This run uses the ASAP7 PDK with modified .lib files. The gates' delay, capacitance and power values were changed, so the results differ from those of the original ASAP7. The other PDK files (.lef, .gds, wire RC) are unchanged.

### src/rtl/max_pool2x2.sv
// Streaming 2x2 / stride-2 signed max-pooling over one raster-ordered plane.
// Even rows leave horizontal pair maxima in a half-width line buffer; odd rows finish each window.
module max_pool2x2 #(
  parameter int DWIDTH = 16,
  parameter int MAXW   = 32,
  parameter int MAXH   = 32
) (
  input  logic                      clk,
  input  logic                      rst,
  input  logic                      start,
  input  logic [$clog2(MAXW+1)-1:0] img_w,
  input  logic [$clog2(MAXH+1)-1:0] img_h,
  input  logic                      in_valid,
  input  logic [DWIDTH-1:0]         in_data,
  output logic                      in_ready,
  output logic                      out_valid,
  output logic [DWIDTH-1:0]         out_data,
  output logic                      busy,
  output logic                      done
);

  localparam int WW  = $clog2(MAXW+1);
  localparam int HW  = $clog2(MAXH+1);
  localparam int LBD = MAXW / 2;
  localparam int LBW = (LBD > 1) ? $clog2(LBD) : 1;
  localparam logic [WW-1:0] W_ONE = WW'(1);
  localparam logic [HW-1:0] H_ONE = HW'(1);

  typedef enum logic [1:0] {
    S_IDLE = 2'd0,
    S_RUN  = 2'd1,
    S_FIN  = 2'd2
  } state_t;

  state_t              state_q;
  logic [WW-1:0]       w_q;
  logic [HW-1:0]       h_q;
  logic [WW-1:0]       wlast_q;
  logic [HW-1:0]       hlast_q;
  logic [WW-1:0]       col_q;
  logic [HW-1:0]       row_q;
  logic [DWIDTH-1:0]   hreg_q;
  logic                in_ready_q;
  logic                busy_q;
  logic                out_valid_q;
  logic [DWIDTH-1:0]   out_data_q;
  logic                done_q;
  logic [DWIDTH-1:0]   lbuf [LBD];

  logic                acc_s;
  logic                pooled_s;
  logic                last_col_s;
  logic                last_s;
  logic                lb_we_s;
  logic                emit_s;
  logic                empty_s;
  logic [WW-1:0]       w_start_s;
  logic [HW-1:0]       h_start_s;
  logic [LBW-1:0]      lb_idx_s;
  logic [DWIDTH-1:0]   lb_rd_s;
  logic [DWIDTH-1:0]   pair_s;
  logic [DWIDTH-1:0]   win_s;

  function automatic logic [DWIDTH-1:0] smax(input logic [DWIDTH-1:0] a,
                                             input logic [DWIDTH-1:0] b);
    if ($signed(a) >= $signed(b)) begin
      smax = a;
    end else begin
      smax = b;
    end
  endfunction

  // Handshake, pooled-region decode and window arithmetic for the current pixel.
  always_comb begin
    w_start_s  = {img_w[WW-1:1], 1'b0};
    h_start_s  = {img_h[HW-1:1], 1'b0};
    empty_s    = (w_start_s == {WW{1'b0}}) || (h_start_s == {HW{1'b0}});
    acc_s      = in_valid && in_ready_q;
    pooled_s   = (col_q < w_q) && (row_q < h_q);
    last_col_s = (col_q == wlast_q);
    last_s     = last_col_s && (row_q == hlast_q);
    lb_idx_s   = col_q[LBW:1];
    lb_rd_s    = lbuf[lb_idx_s];
    pair_s     = smax(hreg_q, in_data);
    win_s      = smax(lb_rd_s, pair_s);
    lb_we_s    = acc_s && pooled_s && col_q[0] && !row_q[0];
    emit_s     = acc_s && pooled_s && col_q[0] && row_q[0];
  end

  // Line buffer: written on even rows before the odd row reads it, so it carries no reset.
  always_ff @(posedge clk) begin
    if (lb_we_s) begin
      lbuf[lb_idx_s] <= pair_s;
    end
  end

  // Control FSM, raster counters and registered outputs.
  always_ff @(posedge clk) begin
    if (rst) begin
      state_q     <= S_IDLE;
      w_q         <= {WW{1'b0}};
      h_q         <= {HW{1'b0}};
      wlast_q     <= {WW{1'b0}};
      hlast_q     <= {HW{1'b0}};
      col_q       <= {WW{1'b0}};
      row_q       <= {HW{1'b0}};
      hreg_q      <= {DWIDTH{1'b0}};
      in_ready_q  <= 1'b0;
      busy_q      <= 1'b0;
      out_valid_q <= 1'b0;
      out_data_q  <= {DWIDTH{1'b0}};
      done_q      <= 1'b0;
    end else begin
      out_valid_q <= 1'b0;
      done_q      <= 1'b0;
      case (state_q)
        S_IDLE: begin
          if (start) begin
            w_q     <= w_start_s;
            h_q     <= h_start_s;
            wlast_q <= img_w - W_ONE;
            hlast_q <= img_h - H_ONE;
            col_q   <= {WW{1'b0}};
            row_q   <= {HW{1'b0}};
            if (empty_s) begin
              state_q <= S_FIN;
              done_q  <= 1'b1;
            end else begin
              state_q    <= S_RUN;
              in_ready_q <= 1'b1;
              busy_q     <= 1'b1;
            end
          end
        end
        S_RUN: begin
          if (acc_s) begin
            if (last_col_s) begin
              col_q <= {WW{1'b0}};
              row_q <= row_q + H_ONE;
            end else begin
              col_q <= col_q + W_ONE;
            end
            if (pooled_s && !col_q[0]) begin
              hreg_q <= in_data;
            end
            if (emit_s) begin
              out_valid_q <= 1'b1;
              out_data_q  <= win_s;
            end
            // Odd trailing row/column pixels are still counted, so the plane ends on img_w*img_h.
            if (last_s) begin
              state_q    <= S_FIN;
              done_q     <= 1'b1;
              in_ready_q <= 1'b0;
              busy_q     <= 1'b0;
            end
          end
        end
        S_FIN: begin
          state_q <= S_IDLE;
        end
        default: begin
          state_q    <= S_IDLE;
          in_ready_q <= 1'b0;
          busy_q     <= 1'b0;
        end
      endcase
    end
  end

  assign in_ready  = in_ready_q;
  assign busy      = busy_q;
  assign out_valid = out_valid_q;
  assign out_data  = out_data_q;
  assign done      = done_q;

endmodule

### config.mk
export PLATFORM = asap7
export DESIGN_NAME = max_pool2x2
export DESIGN_NICKNAME = d
export VERILOG_FILES = /design/src/rtl/max_pool2x2.sv
export SDC_FILE = /design/constraint.sdc
export NUM_CORES = 1
export LEC_CHECK = 0
export ABC_AREA = 1
export BUFFER_PORTS_ARGS = -buffer_cell BUFx2_ASAP7_75t_R
export CAP_MARGIN = 10
export CORE_AREA = 1 1 29.6 29.8
export CORNER = TC
export CTS_CLUSTER_DIAMETER = 5
export DETAILED_ROUTE_END_ITERATION = 7
export DIE_AREA = 0 0 30.6 30.8
export PLACE_DENSITY = 0.63
export SLEW_MARGIN = 20
export SYNTH_ARGS = -nofsm -noshare
export SYNTH_HDL_FRONTEND = slang
export SYNTH_SLANG_ARGS = --single-unit
export TC_NLDM_LIB_FILES = /design/modified/asap7sc7p5t_AO_RVT_TT_nldm_211120.lib /design/modified/asap7sc7p5t_INVBUF_RVT_TT_nldm_220122.lib /design/modified/asap7sc7p5t_OA_RVT_TT_nldm_211120.lib /design/modified/asap7sc7p5t_SIMPLE_RVT_TT_nldm_211120.lib /design/modified/asap7sc7p5t_SEQ_RVT_TT_nldm_220123.lib
### constraint.sdc
# times in ps, capacitances in fF
create_clock -name clk -period 410 [get_ports clk]
set_clock_uncertainty 15 [all_clocks]
set_input_delay 123 -clock clk [delete_from_list [all_inputs] [get_ports clk]]
set_output_delay 123 -clock clk [all_outputs]
set_load 3 [all_outputs]
### asap7_excerpts/config.mk
# Excerpt of asap7/config.mk
# A value set with ?= is a default, which the design's own settings replace.
export DONT_USE_CELLS          = *x1p*_ASAP7* *xp*_ASAP7*
export DONT_USE_CELLS          += SDF* ICG*
export IO_PLACER_H             ?= M4
export IO_PLACER_V             ?= M5
export PLACE_DENSITY ?= 0.60
export MIN_ROUTING_LAYER       ?= M2
export MIN_CLK_ROUTING_LAYER   ?= M4
export MAX_ROUTING_LAYER       ?= M7
### asap7_excerpts/tech.lef
# Excerpt of asap7/lef/asap7_tech_1x_201209.lef
LAYER M2
  TYPE ROUTING ;
  DIRECTION HORIZONTAL ;
  WIDTH 0.018 ;
  PITCH 0.045 0.036 ;
END M2
LAYER M3
  TYPE ROUTING ;
  DIRECTION VERTICAL ;
  PITCH 0.036 ;
  WIDTH 0.018 ;
END M3
LAYER M4
  TYPE ROUTING ;
  DIRECTION HORIZONTAL ;
  PITCH 0.048 ;
  WIDTH 0.024 ;
END M4
LAYER M5
  TYPE ROUTING ;
  DIRECTION VERTICAL ;
  PITCH 0.048 ;
  WIDTH 0.024 ;
END M5
LAYER M6
  TYPE ROUTING ;
  DIRECTION HORIZONTAL ;
  PITCH 0.064 ;
  WIDTH 0.032 ;
END M6
LAYER M7
  TYPE ROUTING ;
  DIRECTION VERTICAL ;
  PITCH 0.064 ;
  WIDTH 0.032 ;
  TYPE ROUTING ;
  DIRECTION VERTICAL ;
END M7
# Excerpt of asap7/lef/asap7sc7p5t_28_R_1x_220121a.lef
SITE asap7sc7p5t
  CLASS CORE ;
  SIZE 0.054 BY 0.270 ;
END asap7sc7p5t
### asap7_excerpts/setRC.tcl
# Excerpt of asap7/setRC.tcl
# Resistance in kohm and capacitance in fF, per um of wire. Final timing uses extracted values instead.
set_layer_rc -layer M2 -resistance 4.62311E-02 -capacitance 1.84542E-01
set_layer_rc -layer M3 -resistance 3.63251E-02 -capacitance 1.53955E-01
set_layer_rc -layer M4 -resistance 2.03083E-02 -capacitance 1.89434E-01
set_layer_rc -layer M5 -resistance 1.93005E-02 -capacitance 1.71593E-01
set_layer_rc -layer M6 -resistance 1.18619E-02 -capacitance 1.76146E-01
set_layer_rc -layer M7 -resistance 1.25311E-02 -capacitance 1.47030E-01
set_wire_rc -signal -resistance 3.23151E-02 -capacitance 1.73323E-01
set_wire_rc -clock -resistance 5.13971E-02 -capacitance 1.44549E-01
### asap7_excerpts/modified/cells.lib
/* Modified .lib (not the original ASAP7 values) */
/* Excerpt of the modified library that the flow read. It holds, for a selection of cell families,
   the type with the most total area after synthesis (run 1). Some cells of the worst setup path
   after synthesis (run 1) are included. Some of that path's arcs have their delay table, with only
   the index points near the path's slews and loads. Further tables are examples, with their first
   few index points only. Units and nominal conditions, the same in each file, are given once.
   Everything else is left out. */
/* /design/modified/asap7sc7p5t_AO_RVT_TT_nldm_211120.lib (modified) */
library (asap7sc7p5t_AO_RVT_TT_nldm_211120) {
  delay_model : table_lookup;
  capacitive_load_unit (1,ff);
  leakage_power_unit : "1pW";
  time_unit : "1ps";
  voltage_unit : "1V";
  input_threshold_pct_fall : 50;
  input_threshold_pct_rise : 50;
  nom_voltage : 0.7;
  output_threshold_pct_fall : 50;
  output_threshold_pct_rise : 50;
  slew_lower_threshold_pct_fall : 10;
  slew_lower_threshold_pct_rise : 10;
  slew_upper_threshold_pct_fall : 90;
  slew_upper_threshold_pct_rise : 90;
  lu_table_template (delay_template_7x7_x1) {
    variable_1 : input_net_transition;
    variable_2 : total_output_net_capacitance;
  }
  power_lut_template (power_template_7x7_x1) {
    variable_1 : input_transition_time;
    variable_2 : total_output_net_capacitance;
  }
  cell (AOI21x1_ASAP7_75t_R) {
    area : 0.11664;
    leakage_power () {
      value : 68.5579;
    }
    pin (Y) {
      direction : output;
      function : "(!A1 * !B) + (!A2 * !B)";
      timing () {
        related_pin : "A2";
        timing_sense : negative_unate;
        timing_type : combinational;
        cell_fall (delay_template_7x7_x1) {
          index_1 ("5, 10");
          index_2 ("1.44, 2.88, 5.76");
          values ( \
            "5.05499, 7.16494, 11.3534", \
            "5.68099, 7.79627, 11.9856" \
          );
        }
      }
      internal_power () {
        related_pin : "B";
        when : "(!A1 * !A2)";
        rise_power (power_template_7x7_x1) {
          index_1 ("5, 10");
          index_2 ("0.36, 0.72, 1.44");
          values ( \
            "0.294242, 0.298821, 0.304407", \
            "0.287578, 0.293272, 0.298424" \
          );
        }
      }
    }
    pin (A1) {
      direction : input;
      capacitance : 1.5909;
    }
    pin (A2) {
      direction : input;
      capacitance : 1.3775;
    }
    pin (B) {
      direction : input;
      capacitance : 1.62215;
    }
  }
}
/* /design/modified/asap7sc7p5t_INVBUF_RVT_TT_nldm_220122.lib (modified) */
library (asap7sc7p5t_INVBUF_RVT_TT_nldm_211120) {
  lu_table_template (delay_template_7x7_x1) {
    variable_1 : input_net_transition;
    variable_2 : total_output_net_capacitance;
  }
  cell (BUFx2_ASAP7_75t_R) {
    area : 0.0729;
    leakage_power () {
      value : 61.3917;
    }
    pin (Y) {
      direction : output;
      function : "A";
      timing () {
        related_pin : "A";
        timing_sense : positive_unate;
        timing_type : combinational;
        cell_rise (delay_template_7x7_x1) {
          index_1 ("5, 10");
          index_2 ("2.88, 5.76, 11.52");
          values ( \
            "10.4523, 13.5362, 19.4401", \
            "11.3339, 14.4743, 20.3431" \
          );
        }
      }
    }
    pin (A) {
      direction : input;
      capacitance : 0.577021;
    }
  }
  cell (INVx1_ASAP7_75t_R) {
    area : 0.04374;
    leakage_power () {
      value : 17.9056;
    }
    pin (Y) {
      direction : output;
      function : "!A";
      timing () {
        related_pin : "A";
        timing_sense : negative_unate;
        timing_type : combinational;
        cell_rise (delay_template_7x7_x1) {
          index_1 ("10, 20");
          index_2 ("0.72, 1.44, 2.88");
          values ( \
            "5.13262, 6.85338, 10.2146", \
            "6.83999, 9.00847, 12.4871" \
          );
        }
      }
    }
    pin (A) {
      direction : input;
      capacitance : 0.68812;
    }
  }
}
/* /design/modified/asap7sc7p5t_OA_RVT_TT_nldm_211120.lib (modified) */
library (asap7sc7p5t_OA_RVT_TT_nldm_211120) {
  lu_table_template (delay_template_7x7_x1) {
    variable_1 : input_net_transition;
    variable_2 : total_output_net_capacitance;
  }
  cell (OA21x2_ASAP7_75t_R) {
    area : 0.10206;
    leakage_power () {
      value : 81.7981;
    }
    pin (Y) {
      direction : output;
      function : "(A1 * B) + (A2 * B)";
      timing () {
        related_pin : "A1";
        timing_sense : positive_unate;
        timing_type : combinational;
        cell_rise (delay_template_7x7_x1) {
          index_1 ("5, 10");
          index_2 ("1.44, 2.88");
          values ( \
            "16.6176, 19.523", \
            "17.8158, 20.7193" \
          );
        }
      }
    }
    pin (A1) {
      direction : input;
      capacitance : 0.771011;
    }
    pin (A2) {
      direction : input;
      capacitance : 0.812998;
    }
    pin (B) {
      direction : input;
      capacitance : 0.795989;
    }
  }
}
/* /design/modified/asap7sc7p5t_SIMPLE_RVT_TT_nldm_211120.lib (modified) */
library (asap7sc7p5t_SIMPLE_RVT_TT_nldm_211120) {
  lu_table_template (delay_template_7x7_x1) {
    variable_1 : input_net_transition;
    variable_2 : total_output_net_capacitance;
  }
  power_lut_template (power_template_7x7_x1) {
    variable_1 : input_transition_time;
    variable_2 : total_output_net_capacitance;
  }
  cell (AND2x2_ASAP7_75t_R) {
    area : 0.08748;
    leakage_power () {
      value : 79.3866;
    }
    pin (Y) {
      direction : output;
      function : "(A * B)";
      timing () {
        related_pin : "A";
        timing_sense : positive_unate;
        timing_type : combinational;
        cell_rise (delay_template_7x7_x1) {
          index_1 ("5, 10");
          index_2 ("1.44, 2.88, 5.76");
          values ( \
            "17.267, 20.451, 25.983", \
            "18.3433, 21.5178, 27.071" \
          );
        }
      }
    }
    pin (A) {
      direction : input;
      capacitance : 0.633157;
    }
    pin (B) {
      direction : input;
      capacitance : 0.689482;
    }
  }
  cell (MAJx2_ASAP7_75t_R) {
    area : 0.13122;
    leakage_power () {
      value : 125.85;
    }
    pin (Y) {
      direction : output;
      function : "(A * B) + (A * C) + (B * C)";
      timing () {
        related_pin : "A";
        timing_sense : positive_unate;
        timing_type : combinational;
        cell_rise (delay_template_7x7_x1) {
          index_1 ("5, 10, 20");
          index_2 ("1.44, 2.88, 5.76");
          values ( \
            "11.1213, 13.0948, 16.4455", \
            "11.8784, 13.8479, 17.1985", \
            "13.5384, 15.5002, 18.8504" \
          );
        }
      }
    }
    pin (A) {
      direction : input;
      capacitance : 0.723118;
    }
    pin (B) {
      direction : input;
      capacitance : 1.36453;
    }
    pin (C) {
      direction : input;
      capacitance : 1.1604;
    }
  }
  cell (NAND2x1_ASAP7_75t_R) {
    area : 0.08748;
    leakage_power () {
      value : 61.1278;
    }
    pin (Y) {
      direction : output;
      function : "(!A) + (!B)";
      timing () {
        related_pin : "B";
        timing_sense : negative_unate;
        timing_type : combinational;
        cell_fall (delay_template_7x7_x1) {
          index_1 ("5, 10");
          index_2 ("0.72, 1.44, 2.88");
          values ( \
            "3.3916, 4.50308, 6.66702", \
            "4.23474, 5.34274, 7.49554" \
          );
        }
      }
    }
    pin (A) {
      direction : input;
      capacitance : 1.42586;
    }
    pin (B) {
      direction : input;
      capacitance : 1.42608;
    }
  }
  cell (NOR2x1_ASAP7_75t_R) {
    area : 0.08748;
    leakage_power () {
      value : 31.1839;
    }
    pin (Y) {
      direction : output;
      function : "(!A * !B)";
      timing () {
        related_pin : "A";
        timing_sense : negative_unate;
        timing_type : combinational;
        cell_fall (delay_template_7x7_x1) {
          index_1 ("5, 10, 20");
          index_2 ("0.72, 1.44");
          values ( \
            "4.77069, 6.09671", \
            "5.65888, 6.99262", \
            "7.37694, 8.87047" \
          );
        }
      }
      internal_power () {
        related_pin : "B";
        rise_power (power_template_7x7_x1) {
          index_1 ("5, 10");
          index_2 ("0.72, 1.44");
          values ( \
            "0.182465, 0.186041", \
            "0.17668, 0.182182" \
          );
        }
      }
    }
    pin (A) {
      direction : input;
      capacitance : 1.08147;
    }
    pin (B) {
      direction : input;
      capacitance : 1.09855;
    }
  }
  cell (OR3x1_ASAP7_75t_R) {
    area : 0.08748;
    leakage_power () {
      value : 68.1627;
    }
    pin (Y) {
      direction : output;
      function : "(A) + (B) + (C)";
      timing () {
        related_pin : "A";
        timing_sense : positive_unate;
        timing_type : combinational;
        cell_rise (delay_template_7x7_x1) {
          index_1 ("5, 10");
          index_2 ("0.72, 1.44");
          values ( \
            "10.7768, 13.2556", \
            "12.1341, 14.6083" \
          );
        }
      }
    }
    pin (A) {
      direction : input;
      capacitance : 0.763047;
    }
    pin (B) {
      direction : input;
      capacitance : 0.71345;
    }
    pin (C) {
      direction : input;
      capacitance : 0.713819;
    }
  }
  cell (XOR2x2_ASAP7_75t_R) {
    area : 0.16038;
    leakage_power () {
      value : 172.292;
    }
    pin (Y) {
      direction : output;
      function : "(A * !B) + (!A * B)";
      timing () {
        related_pin : "A";
        timing_sense : positive_unate;
        timing_type : combinational;
        when : "!B";
        cell_rise (delay_template_7x7_x1) {
          index_1 ("5, 10, 20");
          index_2 ("1.44, 2.88, 5.76");
          values ( \
            "20.8296, 24.3622, 30.4165", \
            "21.9204, 25.4506, 31.5048", \
            "23.9429, 27.4567, 33.4898" \
          );
        }
      }
    }
    pin (A) {
      direction : input;
      capacitance : 0.976087;
    }
    pin (B) {
      direction : input;
      capacitance : 1.03035;
    }
  }
}
/* /design/modified/asap7sc7p5t_SEQ_RVT_TT_nldm_220123.lib (modified) */
library (asap7sc7p5t_SEQ_RVT_TT_nldm_220123) {
  lu_table_template (delay_template_7x7) {
    variable_1 : input_net_transition;
    variable_2 : total_output_net_capacitance;
  }
  power_lut_template (passive_power_template_7x1) {
    variable_1 : input_transition_time;
  }
  cell (DFFHQNx1_ASAP7_75t_R) {
    area : 0.2916;
    leakage_power () {
      value : 112.571;
    }
    pin (QN) {
      direction : output;
      function : "IQN";
      timing () {
        related_pin : "CLK";
        timing_sense : non_unate;
        timing_type : rising_edge;
        cell_rise (delay_template_7x7) {
          index_1 ("5, 10");
          index_2 ("0.72, 1.44");
          values ( \
            "34.6953, 38.3013", \
            "35.9724, 39.5824" \
          );
        }
      }
    }
    pin (CLK) {
      direction : input;
      capacitance : 0.607662;
      internal_power () {
        when : "(!D * !QN)";
        fall_power (passive_power_template_7x1) {
          index_1 ("5, 10, 20");
          values ( \
            "0.814849, 0.809975, 0.801599" \
          );
        }
      }
    }
    pin (D) {
      direction : input;
      capacitance : 0.715292;
    }
    ff (IQN,IQNN) {
      clocked_on : "CLK";
      next_state : "!D";
    }
  }
}
Results with the modified .lib:
Cells and area after synthesis (run 1), for the excerpt's cell types
{ "synth_cells_by_type": {"columns": ["cell_type", "count", "area_um2"], "rows": [
  ["DFFHQNx1", 331, 96.520],
  ["NOR2x1", 587, 51.351],
  ["AOI21x1", 322, 37.558],
  ["INVx1", 340, 14.872],
  ["NAND2x1", 136, 11.897],
  ["BUFx2", 147, 10.716],
  ["OA21x2", 33, 3.368],
  ["AND2x2", 34, 2.974],
  ["OR3x1", 28, 2.449],
  ["XOR2x2", 9, 1.443],
  ["MAJx2", 5, 0.656],
  ["other types (22)", 495, 49.324],
  ["total", 2467, 283.129]
]} }

Slew, load and delay along the worst setup path after synthesis (run 1)
OpenSTA, ideal clock, no wires.
{ "synth_path_start": {"path_kind": "input to register", "input_arrival_ps": 123.0} }
{ "synth_arcs": {"columns": ["cell_type", "pins", "edge_in_out", "input_transition_ps", "fanout", "load_cap_fF", "arc_delay_ps"], "rows": [
  ["BUFx2", "A->Y", "rise->rise", 0.0, 5, 5.37, 12.2],
  ["NOR2x1", "A->Y", "rise->fall", 13.9, 1, 1.08, 7.0],
  ["NOR2x1", "A->Y", "fall->rise", 7.5, 2, 3.05, 10.5],
  ["NAND2x1", "A->Y", "rise->fall", 16.5, 2, 1.77, 6.9],
  ["NOR2x1", "A->Y", "fall->rise", 7.8, 1, 1.42, 7.1],
  ["NAND2x1", "B->Y", "rise->fall", 9.1, 2, 2.37, 6.6],
  ["AO21x1", "A1->Y", "fall->fall", 9.4, 1, 1.38, 12.1],
  ["AOI21x1", "A2->Y", "fall->rise", 7.2, 7, 5.91, 15.8],
  ["BUFx3", "A->Y", "rise->rise", 30.7, 10, 11.31, 19.1],
  ["NOR2x1", "B->Y", "rise->fall", 19.0, 3, 3.15, 11.0],
  ["INVx1", "A->Y", "fall->rise", 14.3, 1, 1.38, 7.6],
  ["AOI21x1", "A2->Y", "rise->fall", 9.4, 2, 2.16, 6.7],
  ["NOR2x1", "A->Y", "fall->rise", 9.8, 1, 1.42, 7.5],
  ["NAND2x1", "B->Y", "rise->fall", 9.1, 2, 1.77, 5.7],
  ["NOR2x1", "A->Y", "fall->rise", 7.7, 1, 1.42, 7.1],
  ["NAND2x1", "B->Y", "rise->fall", 9.1, 1, 0.78, 4.2],
  ["AO21x1", "A1->Y", "fall->fall", 4.7, 1, 1.38, 11.4],
  ["AOI21x1", "A2->Y", "fall->rise", 7.2, 3, 2.04, 8.2],
  ["BUFx3", "A->Y", "rise->rise", 12.6, 10, 12.38, 17.1],
  ["NOR2x1", "B->Y", "rise->fall", 20.4, 1, 0.69, 6.3],
  ["INVx1", "A->Y", "fall->rise", 10.2, 1, 1.57, 7.2],
  ["AOI21x1", "A1->Y", "rise->fall", 9.8, 1, 1.10, 5.4],
  ["NOR2x1", "B->Y", "fall->rise", 6.6, 1, 0.72, 4.7]
]} }
{ "synth_capture": {"t_arrival_ps": 330.5, "required_time_ps": 384.1, "path_slack_ps": 53.7} }

Results with the modified .lib:
==> results of run 1 <==
## through the flow
| stage | cell area, µm² | hold WS (ps) | instances |
|---|---|---|---|
| final | 314 | 23.7 | 2777 |
| after global routing | 314 | 24.2 | 2777 |
| after CTS | 314 | 23.5 | 2777 |
| after detailed placement | 289 | 23.3 | 2678 |
| after global placement | 289 | 23.1 | 2678 |
| after floorplan | 283 | 21.5 | 2467 |
## sequential cells by signal (all words and copies together), names as in the netlist, named ones only
name / flops
lbuf: 256
hreg_q: 16
out_data: 16
col_q: 6
hlast_q: 6
row_q: 6
wlast_q: 6
h_q: 5
w_q: 5
state_q: 2
busy: 1
done: 1
out_valid: 1
## metal layers
layer,global-route usage (%),vias up,wire length (µm)
M1,-,7812,-
M2,19.6,11175,2570
M3,17.6,1012,3290
M4,1.79,153,580
M5,1.79,0,174
M6,0,0,0
M7,0,-,0
## power groups by stage
stage / sequential, mW / clock [mW] / combinational [mW]
global placement: 1.51 / 0 / 0.610
global route: 1.50 / 2.10 / 0.637
floorplan: 1.51 / 0 / 0.538
detailed placement: 1.51 / 0 / 0.612
CTS: 1.50 / 2.06 / 0.614
finish: 1.50 / 2.05 / 0.613
## cell usage after synthesis (all sizes together), types with 5 or more instances
cell    count  area (µm²)
AND3       24        2.10
AOI22      18        2.62
OR3        28        2.45
DFFHQN    331        96.5
AOI21     322        37.6
MAJ         5       0.656
NAND2     147        13.5
OA21       33        3.37
NOR3       25        4.01
BUF       171        12.8
XOR2        9        1.44
AO21      314        27.5
OA211      26        3.03
AND2       34        2.97
XNOR2       7        1.12
NOR2      590        51.8
AO22        8        1.05
INV       354        15.7
## final timing paths
| kind | startpoint | endpoint | slack [ps] | depth (start not counted) |
|---|---|---|---|---|
| setup / recovery | flop | out_data[14] | 15 | 19 |
| hold / removal | lbuf[8][14] | lbuf[8][14] | 24 | 1 |
| setup reg to reg | flop | out_data[14] | 15 | 19 |
| hold reg to reg | lbuf[8][14] | lbuf[8][14] | 24 | 1 |
## layout make-up
class                           count  area (µm²)  share of cell area (%)
Tap cell                          266        7.76                    2.47
Sequential cell                   331        96.6                    30.8
Inverter                          354        15.7                    5.02
Multi-Input combinational cell   1611         158                    50.4
Clock inverter                     22        3.76                    1.20
Clock buffer                       77        21.2                    6.75
Timing Repair Buffer              116        10.5                    3.35
## cells in the final DEF (no fill, tap or decap), types with 4 or more instances in the layout
master    netlist  routed
DFFHQNx1      331     329
OAI21x1         4       4
AND2x2         34      34
OA21x2         33      33
BUFx2         147      51
XNOR2x2         7       7
OR3x1          28      28
AOI22x1        18      18
AND3x1         24      24
OA211x2        26      26
BUFx3          23      50
INVx3           2      11
BUFx4           0       8
NAND2x1       136     136
INVx2          12      12
BUFx8           0       5
XOR2x2          9       9
INVx5           0       4
BUFx10          0       4
BUFx6f          0      17
MAJx2           5       5
INVx1         340     339
AO22x1          8       8
BUFx16f         0      58
AOI21x1       322     322
NOR2x1        587     587
AO21x1        314     314
NAND2x2        11      11
NOR3x1         25      25
NAND3x1         4       4
## kinds of logic (layout without fill, tap and decap cells)
kind of cell,Yosys count,after routing,synth area share (%)
AO/OA/AOI/OAI,733,733,27.1
XOR/XNOR,16,16,0.906
adder cells (fa/ha/maj),5,5,0.232
buffers and inverters,525,569,10.1
flip-flops,331,331,34.1
AND/OR/NAND/NOR,857,857,27.6
==> results.yml, run 1 <==
critical_path:
  worstSetupPathType: "flop to flop"
  path_max_fanout: 69
  crit_family: "compound AO/OA/AOI/OAI gates"
  cp_cell_sequence: "BUFx6f -> AO21x1 -> AO21x1 -> AND2x2 -> AOI21x1 -> AOI22x1 -> INVx1 -> AOI21x1 -> NOR2x1 -> NAND2x1 -> NOR2x1 -> NAND2x1 -> AO21x1 -> AOI21x1 -> BUFx10 -> NOR2x1 -> INVx1 -> AOI21x1 -> NOR2x1"
  critPathArrivalTime_ps: 419
  cp_num_buf_inv: 4
  slowest_stage: "DFFHQNx3"
  critPathLaunchType: "flop"
  required_ps: 434
  cpPeakStageDelay_ps: 68
  end_kind: "flop"
detailed_routing:
  detail-route-antenna-nets: 0
  drtPass1Iterations: 4
  via_per_inst: 7.26
  drc: 0
  dr.first_iter.drc_count: 270
  drt_wl_total_um: 6620
  drt-wirelength-per-cell_um: 2.38
  vias: 20152
global_routing:
  grt_use_total_pct: 8.42
  grt_pass1_wl_um: 10100
  grt_overflow: 0
  grt_start_max_net_pins: 70
  grt_pass1_vias: 18698
floorplan:
  coreArea_um2: 818
  die_h_um: 30.8
  start_util_pct: 34.6
  die_w_um: 30.6
  die_area_um2: 942
  pin_count: 52
  rows: 106
clock_tree:
  postCtsSetupRepairBufs: 0
  cts_sinks: 331
  cts_buffer_depth: 3
  clock_latency_ps: 53
  cts_hold_buf: 0
  cts_max_level: 2
  post_cts_resize_count: 0
  clk_pin_slew_ps: 7
  cts_tree: "built"
  cts_root_buffer: "BUFx8"
  numCtsBuffers: 53
power:
  power_frac_clock_pct: 49.3
  internal-power_mw: 3.12
  comb_power_share_pct: 14.7
  ir_worst_vdd_v: 0.00386
  switching_share_pct: 25.0
  power_mw: 4.16
  p_per_area_mw_per_mm2: 13300
  net-switching-power_mw: 1.04
  leakage_nw: 143
  power_frac_seq_pct: 36.0
final_layout:
  nNetsFinal: 2499
  utilization_pct: 38.4
  drive_gt1_share_pct: 14.4
  antenna_cells: 0
  fillers: 3809
  area_growth_pct: 10.7
timing:
  fin_crit_sh_pct: 96.4
  setup_slack_ps: 14.9
  finalMaxSlewViolations: 0
  fmax_mhz: 2530
  setup_violations: 0
  finalSetupTns_ps: 0
  worstMarginPinSlew_ps: 254
  hold_viol: 0
  period_needed_ps: 395
  rsz0062_at_grt: "false"
  slew_headroom_pct: 20.7
place:
  gp_congestion: 0.568
  dp_slack_ps: 24.9
  port_buffers: 51
  dp_hpwl_um: 4280
outcome:
  status: "complete, no violations"
job:
  max-cap-violations: 0
synthesis:
  synth_area_per_cell_um2: 0.115
  synthesis.area_um2: 283
  yosysSeqAreaShare_pct: 34.1
  synth-async-reset-ratio_pct: 0
  synth_nets: 2499
  synth-seq-cells: 331
  synth_cells: 2467
  synthFlopType: "DFFHQNx1"
  yosysWarnings: 1
  ys_types: 33
min_path:
  worstHoldPathType: "flop to flop"
(Power assumes the default switching activity.)
==> inputs of run 2 (changes only) <==
--- a/config.mk
+++ b/config.mk
@@ -10,7 +10,7 @@
 export CAP_MARGIN = 10
 export CORE_AREA = 1 1 29.6 29.8
 export CORNER = TC
-export CTS_CLUSTER_DIAMETER = 5
+export CTS_CLUSTER_DIAMETER = 30
 export DETAILED_ROUTE_END_ITERATION = 7
 export DIE_AREA = 0 0 30.6 30.8
 export PLACE_DENSITY = 0.63
==> constraint.sdc (replaced) <==
# times in ps, capacitances in fF
create_clock -name clk -period 380 [get_ports clk]
set_clock_uncertainty 15 [all_clocks]
set_input_delay 114 -clock clk [delete_from_list [all_inputs] [get_ports clk]]
set_output_delay 114 -clock clk [all_outputs]
set_load 3 [all_outputs]
Results with the modified .lib:
==> results.yml, run 2 (synthesis gave the netlist of run 1 again) <==
critical_path:
  critPathArrivalTime_ps: 359
  r2r_cells: 19
  r2r_end: "out_data[1]"
  r2r_slack_ps: 44
  worstSetupPathType: "flop to flop"
  path_max_fanout: 43
  required_ps: 403
  critPathLaunchType: "flop"
  end_kind: "flop"
final_layout:
  fin_area_um2: 300
  drive_gt1_share_pct: 12.9
  largest_register: "lbuf"
  mostFrequentLayoutCells: "587 x NOR2x1, 339 x INVx1, 329 x DFFHQNx1"
  largest_reg_flops: 256
  nNetsFinal: 2486
  utilization_pct: 36.7
  area_growth_pct: 6.10
  final_cell_count_no_fill: 2734
  layout_commonest_cell: "NOR2x1"
  antenna_cells: 0
power:
  switching_share_pct: 27.2
  comb_power_share_pct: 19.9
  net-switching-power_uw: 911
  power_frac_clock_pct: 32.3
  p_per_area_mw_per_mm2: 11100
  internal-power_mw: 2.44
  leakage_nw: 136
  power_mw: 3.35
  ir_worst_vdd_v: 0.00421
  power_frac_seq_pct: 47.8
timing:
  slew_headroom_pct: 49.4
  rsz0062_at_grt: "false"
  finalMaxSlewViolations: 0
  fin_crit_sh_pct: 88.5
  period_needed_ps: 336
  hold_ws_ps: 22.9
  setup_slack_ps: 43.7
  hold_viol: 0
  finalSetupTns_ps: 0
  fmax_mhz: 2970
  setup_violations: 0
  worstMarginPinSlew_ps: 162
clock_tree:
  post_cts_resize_count: 0
  cts_root_buffer: "BUFx8"
  cts_max_level: 1
  clk_pin_slew_ps: 11
  cts_hold_buf: 0
  cts_sinks: 331
  cts_buffer_depth: 3
  postCtsSetupRepairBufs: 0
  numCtsBuffers: 21
  cts_tree: "built"
  clock_latency_ps: 49
detailed_routing:
  drt_wl_total_um: 6590
  route.m3.wl_um: 3350
  via_per_inst: 7.30
  drtPass1Iterations: 4
  wl_m4_um: 487
  drc: 0
  drt-wirelength-per-cell_um: 2.41
  wl_m2_um: 2620
  vias: 19971
  dr.first_iter.drc_count: 256
  detail-route-antenna-nets: 0
place:
  dp_slack_ps: 8.74
  gp_congestion: 0.575
  port_buffers: 51
  placed_area_um2: 291
  dp_hpwl_um: 4420
  place_inst: 2697
min_path:
  hold-path-endpoint: "lbuf[2][15]"
  worstHoldPathType: "flop to flop"
  whs_path_depth: 1
  worstHoldStart: "lbuf[2][15]"
global_routing:
  grt_overflow: 0
  grt_pass1_vias: 18668
  grt_start_max_net_pins: 65
  grt_pass1_wl_um: 10100
  grt_use_total_pct: 8.29
floorplan:
  pin_count: 52
  die_w_um: 30.6
  coreArea_um2: 818
  start_util_pct: 34.6
  die_area_um2: 942
  die_h_um: 30.8
  rows: 106
outcome:
  status: "complete, no violations"
job:
  max-cap-violations: 0
==> run 2: worst max-delay path: stages (launching register included) <==
cell and delay (ps):
DFFHQNx3 62, INVx3 11, BUFx6f 12, AO21x1 17
AOI21x1 5, OR3x1 31, AOI22x1 20, AOI21x1 11
NOR2x1 8, NAND2x1 6, NOR2x1 10, INVx1 6
NOR2x1 6, NOR2x1 6, AOI21x1 9, BUFx10 13
NOR2x1 9, INVx1 7, AOI21x1 6, NOR2x1 5
==> run 2: layout make-up <==
| cell class | count | area, µm² |
|---|---|---|
| multi-input cells | 1611 | 158 |
| well taps | 266 | 7.76 |
| fillers | 3852 | 517 |
| flip-flops and latches | 331 | 96.6 |
| repair buffers | 135 | 12.9 |
| clock buffers | 31 | 8.54 |
| inverters | 354 | 15.7 |
| clock inverters | 6 | 0.802 |
==> run 2: how the worst max path moves through the flow <==
stage / cells past startpoint / from / slack [ps] / to
6_report: 19 / flop / 44 / out_data[1]
5_1_grt: 24 / in_data[13] / 40 / out_data[14]
4_1_cts: 24 / in_data[13] / 60 / out_data[14]
3_5_place_dp: 24 / in_data[13] / 9 / out_data[14]
3_3_place_gp: 25 / in_data[13] / 11 / out_data[14]
2_1_floorplan: 23 / in_data[6] / 33 / out_data[14]
==> run 2: per-layer routing <==
metal	vias to the layer above	GRT usage (%)	share of wire (%)
M1	7756	-	-
M2	11194	19.5	40
M3	923	17.9	51
M4	98	1.27	7.4
M5	0	1.21	2.0
M6	0	0	0
M7	-	0	0
==> run 2: power groups by stage <==
stage	sequential (mW)	combinational (mW)	clock (mW)
after floorplan	1.63	0.581	0
after global placement	1.63	0.663	0
after detailed placement	1.63	0.667	0
after CTS	1.60	0.669	1.09
after global routing	1.60	0.695	1.11
final	1.60	0.667	1.08
==> inputs of run 3 (changes only) <==
--- a/config.mk
+++ b/config.mk
@@ -8,12 +8,12 @@
 export ABC_AREA = 1
 export BUFFER_PORTS_ARGS = -buffer_cell BUFx2_ASAP7_75t_R
 export CAP_MARGIN = 10
-export CORE_AREA = 1 1 29.6 29.8
+export CORE_AREA = 1 1 28.4 28.6
 export CORNER = TC
 export CTS_CLUSTER_DIAMETER = 30
 export DETAILED_ROUTE_END_ITERATION = 7
-export DIE_AREA = 0 0 30.6 30.8
-export PLACE_DENSITY = 0.63
+export DIE_AREA = 0 0 29.4 29.6
+export PLACE_DENSITY = 0.66
 export SLEW_MARGIN = 20
 export SYNTH_ARGS = -nofsm -noshare
 export SYNTH_HDL_FRONTEND = slang
Results with the modified .lib:
==> results.yml, run 3 (synthesis gave the netlist of run 1 again) <==
clock_tree:
  cts_max_level: 1
  clock_latency_ps: 48
  cts_root_buffer: "BUFx8"
  cts_buffer_depth: 3
  clk_pin_slew_ps: 12
  cts_sinks: 331
  postCtsSetupRepairBufs: 0
  post_cts_resize_count: 0
  numCtsBuffers: 21
  cts_tree: "built"
  cts_hold_buf: 0
power:
  leakage_nw: 136
  p_per_area_mw_per_mm2: 11100
  internal-power_mw: 2.41
  switching_share_pct: 27.5
  ir_worst_vdd_v: 0.00624
  net-switching-power_uw: 917
  power_frac_seq_pct: 48.1
  comb_power_share_pct: 20.3
  power_frac_clock_pct: 31.7
timing:
  fmax_mhz: 2830
  fin_crit_sh_pct: 93.1
  finalMaxSlewViolations: 0
  setup_violations: 0
  hold_viol: 0
  finalSetupTns_ps: 0
  rsz0062_at_grt: "false"
  worstMarginPinSlew_ps: 183
  setup_slack_ps: 26.3
  period_needed_ps: 354
  slew_headroom_pct: 43.0
floorplan:
  die_h_um: 29.6
  coreArea_um2: 745
  start_util_pct: 38.0
  die_area_um2: 870
  die_w_um: 29.4
  pin_count: 52
  rows: 101
final_layout:
  antenna_cells: 0
  area_growth_pct: 5.99
  nNetsFinal: 2488
  layout_commonest_cell: "NOR2x1"
  largest_register: "lbuf"
  largest_reg_flops: 256
  mostFrequentLayoutCells: "587 x NOR2x1, 339 x INVx1, 329 x DFFHQNx1"
  utilization_pct: 40.3
  drive_gt1_share_pct: 13.0
critical_path:
  worstSetupPathType: "flop to flop"
  critPathArrivalTime_ps: 375
  r2r_end: "out_data[4]"
  path_max_fanout: 38
  r2r_cells: 19
  r2r_slack_ps: 26
  critPathLaunchType: "flop"
  end_kind: "flop"
  required_ps: 401
detailed_routing:
  vias: 19930
  drtPass1Iterations: 5
  via_per_inst: 7.32
  detail-route-antenna-nets: 0
  drt-wirelength-per-cell_um: 2.37
  dr.first_iter.drc_count: 379
  drc: 0
  drt_wl_total_um: 6460
global_routing:
  grt_start_max_net_pins: 65
  grt_pass1_wl_um: 9890
  grt_busiest_layer: "M2"
  grt_pass1_vias: 18597
  m3_usage_pct: 19.4
  use_m2_pct: 20.9
  grtUsagem4_pct: 0.942
  grt_overflow: 0
  grt_use_total_pct: 8.87
job:
  max-cap-violations: 0
min_path:
  whs_path_depth: 1
  hold-path-endpoint: "lbuf[2][15]"
  worstHoldPathType: "flop to flop"
  worstHoldStart: "lbuf[2][15]"
outcome:
  status: "complete, no violations"
place:
  dp_slack_ps: 5.24
  port_buffers: 51
  dp_hpwl_um: 4340
  gp_congestion: 0.562
[run 3: metal layers]
metal	routed length [µm]	share of wire [%]
M2	2480	38
M3	3320	51
M4	530	8.2
M5	138	2.1
M6	0	0
M7	0	0
[run 3: final cells by class]
class / count / area (µm²)
Clock buffer: 30 / 8.05
Inverter: 354 / 15.7
Clock inverter: 7 / 1.37
Fill cell: 3596 / 445
Timing Repair Buffer: 137 / 12.9
Tap cell: 253 / 7.38
Multi-Input combinational cell: 1611 / 158
Sequential cell: 331 / 96.6
[run 3: worst max path at each step]
stage / from / endpoint / cells past startpoint
floorplan: in_data[6] / out_data[14] / 23
global placement: in_data[13] / out_data[14] / 24
detailed placement: in_data[14] / out_data[7] / 24
CTS: flop / out_data[1] / 19
global route: flop / out_data[1] / 19
finish: flop / out_data[4] / 19
[run 3: critical path, stage by stage, from the launching register on]
cell      delay, ps
DFFHQNx3         71
INVx3            25
BUFx10           19
AO21x1           14
AOI21x1           4
OR3x1            25
AOI22x1          20
NOR3x1           16
NOR2x1           11
NAND2x1           7
NOR2x1           11
INVx1             7
NOR2x1            7
NOR2x1            6
AOI21x1          11
BUFx24           14
NOR2x1            8
INVx1             7
AOI21x1           6
NOR2x1            5
[run 3: power groups by stage]
stage,clock (mW),sequential [mW],combinational [mW]
global route,1.09,1.60,0.702
global placement,0,1.63,0.672
floorplan,0,1.63,0.581
finish,1.05,1.60,0.676
CTS,1.06,1.60,0.677
detailed placement,0,1.63,0.675
[run 3: metrics by stage]
stage	area, µm²	total power, mW	hold slack, ps	cells
2_1_floorplan	283	2.21	21.5	2467
3_3_place_gp	291	2.31	22.9	2686
3_5_place_dp	291	2.31	23.4	2686
4_1_cts	300	3.34	23.3	2723
5_1_grt	300	3.39	23.8	2723
6_report	300	3.33	23.5	2723
